File: config.mk
export PLATFORM = asap7
export DESIGN_NAME = irq_ctrl
export DESIGN_NICKNAME = d
export VERILOG_FILES = /design/src/rtl/irq_ctrl.sv
export SDC_FILE = /design/constraint.sdc
export NUM_CORES = 1
export LEC_CHECK = 0
export ABC_AREA = 1
export BUFFER_PORTS_ARGS = -buffer_cell BUFx2_ASAP7_75t_R
export CAP_MARGIN = 20
export CORE_MARGIN = 2
export CORE_UTILIZATION = 35
export CORNER = BC
export DETAILED_ROUTE_END_ITERATION = 6
export GPL_TIMING_DRIVEN = 0
export SYNTH_ARGS = -nofsm -noshare
export SYNTH_HDL_FRONTEND = slang
export SYNTH_SLANG_ARGS = --single-unit
File: constraint.sdc
# times in ps, capacitances in fF
create_clock -name clk -period 300 [get_ports clk]
set_clock_uncertainty 15 [all_clocks]
set_input_delay 30 -clock clk [delete_from_list [all_inputs] [get_ports clk]]
set_output_delay 30 -clock clk [all_outputs]
set_load 2 [all_outputs]
File: src/rtl/irq_ctrl.sv
// Interrupt controller for CP0 HWInt[5:0]: synchronized edge/level capture, enable mask, status encoder.
// Define IRQ_TIMER_EN to compile in the countdown timer that takes over line 0.
module irq_ctrl #(
  parameter int unsigned SYNC_STAGES = 2
) (
  input  logic        clk,
  input  logic        reset,
  input  logic [5:0]  irq_in,
  input  logic        we,
  input  logic [2:0]  addr,
  input  logic [31:0] wd,
  output logic [31:0] rd,
  output logic [5:0]  hwint
);
  localparam int unsigned NumLines = 6;
  localparam int unsigned DataW    = 32;

  logic [SYNC_STAGES-1:0][NumLines-1:0] syncQ;
  logic [NumLines-1:0] syncOut, lineIn, linePrev;
  logic [NumLines-1:0] pend, pendNext, enReg, modeReg;
  logic [2:0]          statIdx;
  logic                wrPend, wrEn, wrMode, timerFire;

  assign wrPend  = we && (addr == 3'd0);
  assign wrEn    = we && (addr == 3'd1);
  assign wrMode  = we && (addr == 3'd2);
  assign syncOut = syncQ[SYNC_STAGES-1];

`ifdef IRQ_TIMER_EN
  // Line 0 belongs to the timer, so its external input is dropped here.
  assign lineIn = syncOut & ~NumLines'(1);
`else
  assign lineIn = syncOut;
`endif

  always_ff @(posedge clk or negedge reset) begin
    if (!reset) begin
      syncQ    <= '0;
      linePrev <= '0;
      pend     <= '0;
      enReg    <= '0;
      modeReg  <= '0;
    end else begin
      syncQ    <= {syncQ[SYNC_STAGES-2:0], irq_in};
      linePrev <= lineIn;
      pend     <= pendNext;
      if (wrEn)   enReg   <= wd[NumLines-1:0];
      if (wrMode) modeReg <= wd[NumLines-1:0];
    end
  end

  // Edge lines: set on rising edge (set beats a same-cycle clear); level lines track the input.
  always_comb begin
    pendNext = pend;
    for (int i = 0; i < NumLines; i++) begin
      if (modeReg[i]) begin
        if (wrPend && wd[i]) pendNext[i] = 1'b0;
        if (lineIn[i] && !linePrev[i]) pendNext[i] = 1'b1;
      end else begin
        pendNext[i] = lineIn[i];
      end
    end
    if (timerFire) pendNext[0] = 1'b1;
  end

  assign hwint = pend & enReg;

  always_comb begin
    statIdx = '0;
    for (int i = 0; i < NumLines; i++) begin
      if (hwint[i]) statIdx = 3'(i);
    end
  end

`ifdef IRQ_TIMER_EN
  typedef enum logic {IDLE, RUN} timerState_t;

  timerState_t      timerState, timerStateNext;
  logic [DataW-1:0] presetReg, countReg, countNext;
  logic             ctrlEna, ctrlAuto, enaNext, autoNext;
  logic             wrPreset, wrCtrl;

  assign wrPreset = we && (addr == 3'd4);
  assign wrCtrl   = we && (addr == 3'd6);

  always_ff @(posedge clk or negedge reset) begin
    if (!reset) begin
      timerState <= IDLE;
      presetReg  <= '0;
      countReg   <= '0;
      ctrlEna    <= 1'b0;
      ctrlAuto   <= 1'b0;
    end else begin
      timerState <= timerStateNext;
      countReg   <= countNext;
      ctrlEna    <= enaNext;
      ctrlAuto   <= autoNext;
      if (wrPreset) presetReg <= wd;
    end
  end

  // A CTRL write takes priority over counting in the same cycle.
  always_comb begin
    timerStateNext = timerState;
    countNext      = countReg;
    enaNext        = ctrlEna;
    autoNext       = ctrlAuto;
    timerFire      = 1'b0;
    if (wrCtrl) begin
      enaNext  = wd[0];
      autoNext = wd[1];
      if (wd[0]) begin
        countNext      = presetReg;
        timerStateNext = RUN;
      end else begin
        timerStateNext = IDLE;
      end
    end else begin
      case (timerState)
        RUN: begin
          if (countReg > DataW'(1)) begin
            countNext = countReg - DataW'(1);
          end else begin
            timerFire = 1'b1;
            if (ctrlAuto) begin
              countNext = presetReg;
            end else begin
              countNext      = '0;
              enaNext        = 1'b0;
              timerStateNext = IDLE;
            end
          end
        end
        default: ;
      endcase
    end
  end
`else
  logic unusedWd;
  assign timerFire = 1'b0;
  assign unusedWd  = ^wd[DataW-1:NumLines];
`endif

  always_comb begin
    rd = '0;
    case (addr)
      3'd0: rd = DataW'(pend);
      3'd1: rd = DataW'(enReg);
      3'd2: rd = DataW'(modeReg);
      3'd3: rd = {|hwint, 28'd0, statIdx};
`ifdef IRQ_TIMER_EN
      3'd4: rd = presetReg;
      3'd5: rd = countReg;
      3'd6: rd = {30'd0, ctrlAuto, ctrlEna};
`endif
      default: rd = '0;
    endcase
  end
endmodule

==> results_dict.tcl, run 1 <==
set metrics [dict create \
    hold_start "we" \
    final_common_cell "BUFx2" \
    ys_warn_count 1 \
    max_freq_mhz 4590 \
    synth_top_area_share_pct 48.4 \
    peakVddDrop_v 0.00230 \
    numCtsBuffers 5 \
    switching_power_mw 0.160 \
    critical_path_required_ps 255 \
    report.final.hold_viol_count 0 \
    r2r_slack_ps 177 \
    die_h_microns 13.0 \
    slowest_stage "DFFASRHQNx1" \
    clock_latency_ps 38 \
    fin_util_pct 48.5 \
    core-area_sq_um 77.0 \
    yosys.area.top_type "DFFASRHQNx1" \
    worstSetupPathType "reg -> out" \
    intPower_mw 0.270 \
    maxCapViolCount 0 \
    drc 0 \
    drive_gt1_share_pct 32.9 \
    final_max_slew_viol_count 0 \
    power_switching_share_pct 37.2 \
    cp-end-kind "output port" \
    drtPass1Iterations 3 \
    p_per_area_nw_per_um2 11500 \
    grt_pass1_vias 1831 \
    critPathTopFamily "simple AND/OR/NAND/NOR gates" \
    ios 82 \
    vias 1860 \
    layout_common_cells "87 x BUFx2, 40 x INVx1, 36 x DFFASRHQNx1, 36 x TIEHIx1, 29 x OAI21x1" \
    layout.nets 365 \
    drt-vias-per-instance 4.82 \
    dp_hpwl_microns 436 \
    grt_pass1_wl_microns 896 \
    cts_resized 0 \
    critPathMaxStageDelay_ps 48 \
    whs_ps 2.50 \
    clockRootBuffer "BUFx2" \
    path_buf_inv 1 \
    grtUsageTotal_pct 4.21 \
    synth.distinct_cells 23 \
    num_rows 32 \
    syn_avg_cell_area_sq_um 0.141 \
    overflow 0 \
    ff2ff_path_depth 3 \
    ys_seq_area_share_pct 48.4 \
    drtIter0Drc 42 \
    fp.dieW_microns 13.0 \
    globalplace.congestion 0.526 \
    combPwrFrac_pct 32.6 \
    initial_utilization_pct 36.6 \
    ant_nets 0 \
    min_path_cells 4 \
    max-slew-margin-rel_pct 61.2 \
    portBuffers 30 \
    drt-total-wl_microns 547 \
    cts_setup_buffers 0 \
    synth_area_leaders "DFFASRHQNx1 48%, OAI21x1 12%, BUFx2 6.5%" \
    cts_tree "done" \
    cp-startpoint "pend[5]" \
    period_minus_slack_ps 218 \
    htree_levels 2 \
    critical_path.cell_chain "NOR2x1 -> OR2x2 -> NOR2x1 -> AOI21x1 -> NAND2x1 -> BUFx2" \
    hp-class "in -> reg" \
    cp-start-kind "register" \
    crit_arrival_ps 173 \
    mappedNetlistArea_sq_um 28.2 \
    setup_viol 0 \
    n_fill_cell 453 \
    setup_tns_ps 0 \
    path_max_fanout 3 \
    antenna_cells 0 \
    reg2reg_to "pend[3]" \
    ys_ff_latch 36 \
    holdPathEnd "enReg[5]" \
    r2r_start "modeReg[3]" \
    worst_pin_slew_ps 124 \
    outcome "finished, final reports clean" \
    p_clk_share_pct 24.3 \
    die-area_sq_um 168 \
    wl_per_cell_microns 1.42 \
    p_seq_share_pct 43.1 \
    leakage_nw 17.2 \
    postSynthCellCount 200 \
    clk_pin_slew_ps 24 \
    rsz0062_at_grt "false" \
    timing.critical_path.mode_cell "NOR2x1" \
    cts.sinks 36 \
    clk_path_buf_depth 2 \
    syn_to_final_growth_pct 32.4 \
    grt_max_degree 37 \
    period_share_pct 72.6 \
]
[kinds of logic (layout without fill, tap and decap cells)]
kind of cell	count (synthesis)	after routing	share of synthesized area, %
compound gates	38	38	16.0
buf+inv	70	133	15.2
flops	36	36	48.4
other cells	2	61	0.310
simple gates	54	54	20.0
[routing by layer]
layer  up-vias  track usage (%)  wire [microns]
M1         756                -               -
M2         986             8.66             206
M3          81             8.37             263
M4          37             2.00              44
M5           0             1.58              32
M6           0                0               0
M7           -                0               0
[cell usage after synthesis]
library cell and n:
INVx1 40, DFFASRHQNx1 36, OAI21x1 29, BUFx2 25, NAND2x1 20, NOR2x1 16, NAND2x2 8, AOI22x1 5
AND2x4 2, AND3x1 2, AO21x1 2, AOI21x1 2, NAND3x1 2, NOR2x2 2, BUFx12f 1, BUFx6f 1
INVx3 1, INVx4 1, INVx8 1, NOR3x1 1, OR2x2 1, TIEHIx1 1, TIELOx1 1
[metrics by stage]
step	total power, mW	worst slack, ps	area (sq um)	std cells
after floorplan	0.294	141	30.8	259
after global placement	0.322	120	34.8	353
after CTS	0.434	78.9	37.3	386
after global routing	0.446	70.6	37.3	386
final	0.430	82.2	37.3	386
after detailed placement	0.324	120	34.8	353
[timing repair]
item                                    CTS  global route
endpoints found under the setup margin    0             0
hold endpoints to repair                 49             0
hold buffers                             25             0
[worst max-delay path by stage]
stage	endpoint	cells after the start	slack, ps
5_1_grt	rd[1]	6	71
3_5_place_dp	rd[1]	8	120
3_3_place_gp	rd[1]	8	120
2_1_floorplan	rd[1]	5	141
6_report	rd[1]	6	82
4_1_cts	rd[1]	6	79
[worst reg2reg max path: stages, from the launching register on]
cell and delay (ps):
DFFASRHQNx1 54, INVx1 20, NAND2x1 11, OAI21x1 10
[power groups by stage]
stage / Clock, mW / Sequential, mW / Combinational (mW)
6_report: 0.105 / 0.185 / 0.140
5_1_grt: 0.111 / 0.187 / 0.149
4_1_cts: 0.107 / 0.186 / 0.141
3_5_place_dp: 0 / 0.190 / 0.134
3_3_place_gp: 0 / 0.190 / 0.133
2_1_floorplan: 0 / 0.188 / 0.106
[registers in the layout, indices dropped and copies added, names as in the netlist]
name	count
enReg	6
lineIn	6
linePrev	6
modeReg	6
pend	6
syncQ	6
[final cells by class]
type	instances	area, sq um	area share (%)
inverter	43	2.06	5.51
multi-input combinational	92	10.2	27.2
timing repair buffer	55	4.01	10.7
tie	61	2.67	7.15
clock buffer	8	0.685	1.84
tap	64	1.87	5.00
sequential	36	13.6	36.6
buffer	27	2.23	5.98
Note: power is estimated with default switching activity, not from simulation.
==> run 2, diff against run 1 <==
Clock period 300 ps to 200 ps, I/O delays scaled along.
==> results_dict.tcl, run 2 (synthesis results as in run 1) <==
set metrics [dict create \
    outcome "complete, but fails checks" \
    violations "negative setup slack" \
    antenna_cells 0 \
    leakage_nw 18.4 \
    ios 82 \
    cp-start-kind "register" \
    clk_path_buf_depth 2 \
    path_buf_inv 1 \
    worst_pin_slew_ps 81.9 \
    drt-vias-per-instance 4.78 \
    max_freq_mhz 4900 \
    clk_pin_slew_ps 24 \
    syn_to_final_growth_pct 38.1 \
    cts.sinks 36 \
    rsz0062_at_grt "true" \
    clockRootBuffer "BUFx2" \
    layout_common_cells "101 x BUFx2, 36 x INVx1, 36 x DFFASRHQNx1, 36 x TIEHIx1, 29 x OAI21x1" \
    ant_nets 0 \
    dp_worst_setup_slack_ps 35.4 \
    htree_levels 2 \
    numCtsBuffers 5 \
    final_max_slew_viol_count 0 \
    die-area_sq_um 168 \
    period_share_pct 102 \
    layout.cells.non_filler 406 \
    drc 0 \
    worstSetupPathType "reg -> out" \
    maxCapViolCount 0 \
    grtUsageTotal_pct 4.34 \
    drt-total-wl_microns 560 \
    max-slew-margin-rel_pct 74.4 \
    critPathMaxStageDelay_ps 48 \
    multi_input_area_sq_um 10.2 \
    layout_setup_ws_ps -4.08 \
    peakVddDrop_v 0.00353 \
    dp_hpwl_microns 436 \
    period_minus_slack_ps 204 \
    layout.nets 385 \
    grt_pass1_wl_microns 927 \
    post-place-cells 353 \
    path_max_fanout 3 \
    setup_tns_ps -5.43 \
    clock_latency_ps 38 \
    timing.critical_path.mode_cell "NOR2x1" \
    cp-end-kind "output port" \
    fp.dieW_microns 13.0 \
    initial_utilization_pct 36.6 \
    num_rows 32 \
    critical_path.cell_chain "NOR2x1 -> OR2x2 -> NOR2x1 -> AOI21x1 -> NAND2x1 -> BUFx3" \
    globalplace.congestion 0.526 \
    power_mw 0.661 \
    fin_area_sq_um 38.9 \
    n_fill_cell 468 \
    setup_viol 2 \
    drtIter0Drc 49 \
    hp-class "in -> reg" \
    grt_pass1_vias 1915 \
    wl_per_cell_microns 1.38 \
    p_per_area_nw_per_um2 17000 \
    critical_path_required_ps 165 \
    die_h_microns 13.0 \
    dpl-instance-area_sq_um 34.8 \
    drtPass1Iterations 2 \
    vias 1939 \
    grt_max_degree 24 \
    overflow 0 \
    core-area_sq_um 77.0 \
    drive_gt1_share_pct 38.0 \
    register_area_sq_um 13.6 \
    report.final.hold_viol_count 0 \
    r2r_slack_ps 73 \
    portBuffers 30 \
    final_common_cell "BUFx2" \
    cts_tree "done" \
    crit_arrival_ps 169 \
    slowest_stage "DFFASRHQNx1" \
    critPathTopFamily "simple AND/OR/NAND/NOR gates" \
]
[run 2: changes by cell type in the layout (fill, tap and decap cells not counted), sizes merged]
cell,before,now
BUF,90,110
[run 2: timing repair]
action                                 in CTS  in global routing
pin swaps                                   0                  4
endpoints found under the hold margin      60                  0
setup buffers                               0                  3
setup endpoints to repair                   3                  4
hold buffers                               42                  0
gates resized for setup                     3                  4
[run 2: layout make-up]
type | instances | share of cell area (%)
Clock buffer | 8 | 1.76
Tie cell | 61 | 6.85
Inverter | 43 | 5.43
Timing Repair Buffer | 75 | 14.3
Sequential cell | 36 | 35.1
Tap cell | 64 | 4.79
Buffer | 27 | 5.73
Multi-Input combinational cell | 92 | 26.1
[run 2: power by group]
part	total, mW	internal, mW	switching, mW
Clock	0.157	0.0688	0.0883
Sequential	0.279	0.256	0.0233
Combinational	0.225	0.0920	0.133
Total	0.661	0.416	0.244
[run 2: metal layers]
metal,global-route usage (%),routed length [microns]
M7,0,0
M6,0,0
M5,1.56,32
M4,2.12,50
M3,8.80,272
M2,8.76,204
[run 2: metrics by stage]
stage | hold WS, ps | util (%)
2_1_floorplan | -11.9 | -
3_3_place_gp | 6.09 | 45.2
6_report | 4.27 | 50.6
5_1_grt | 3.63 | 50.6
3_5_place_dp | 6.15 | 45.2
4_1_cts | 2.71 | 50.2
[run 2: path summary, 6_finish.rpt]
path	cells after the start	startpoint	to
max reg2reg	4	modeReg[5]	modeReg[5]
min reg2reg	1	syncQ[0]	lineIn[0]
max in group asynchronous	5	reset	modeReg[0]
min in group asynchronous	4	reset	pend[3]
max	6	pend[5]	rd[1]
min	5	we	enReg[5]
[run 2: tightest hold or removal path, stage by stage]
cell,delay (ps)
BUFx2,10
BUFx2,18
NAND2x2,9
NAND2x1,9
OAI21x1,5
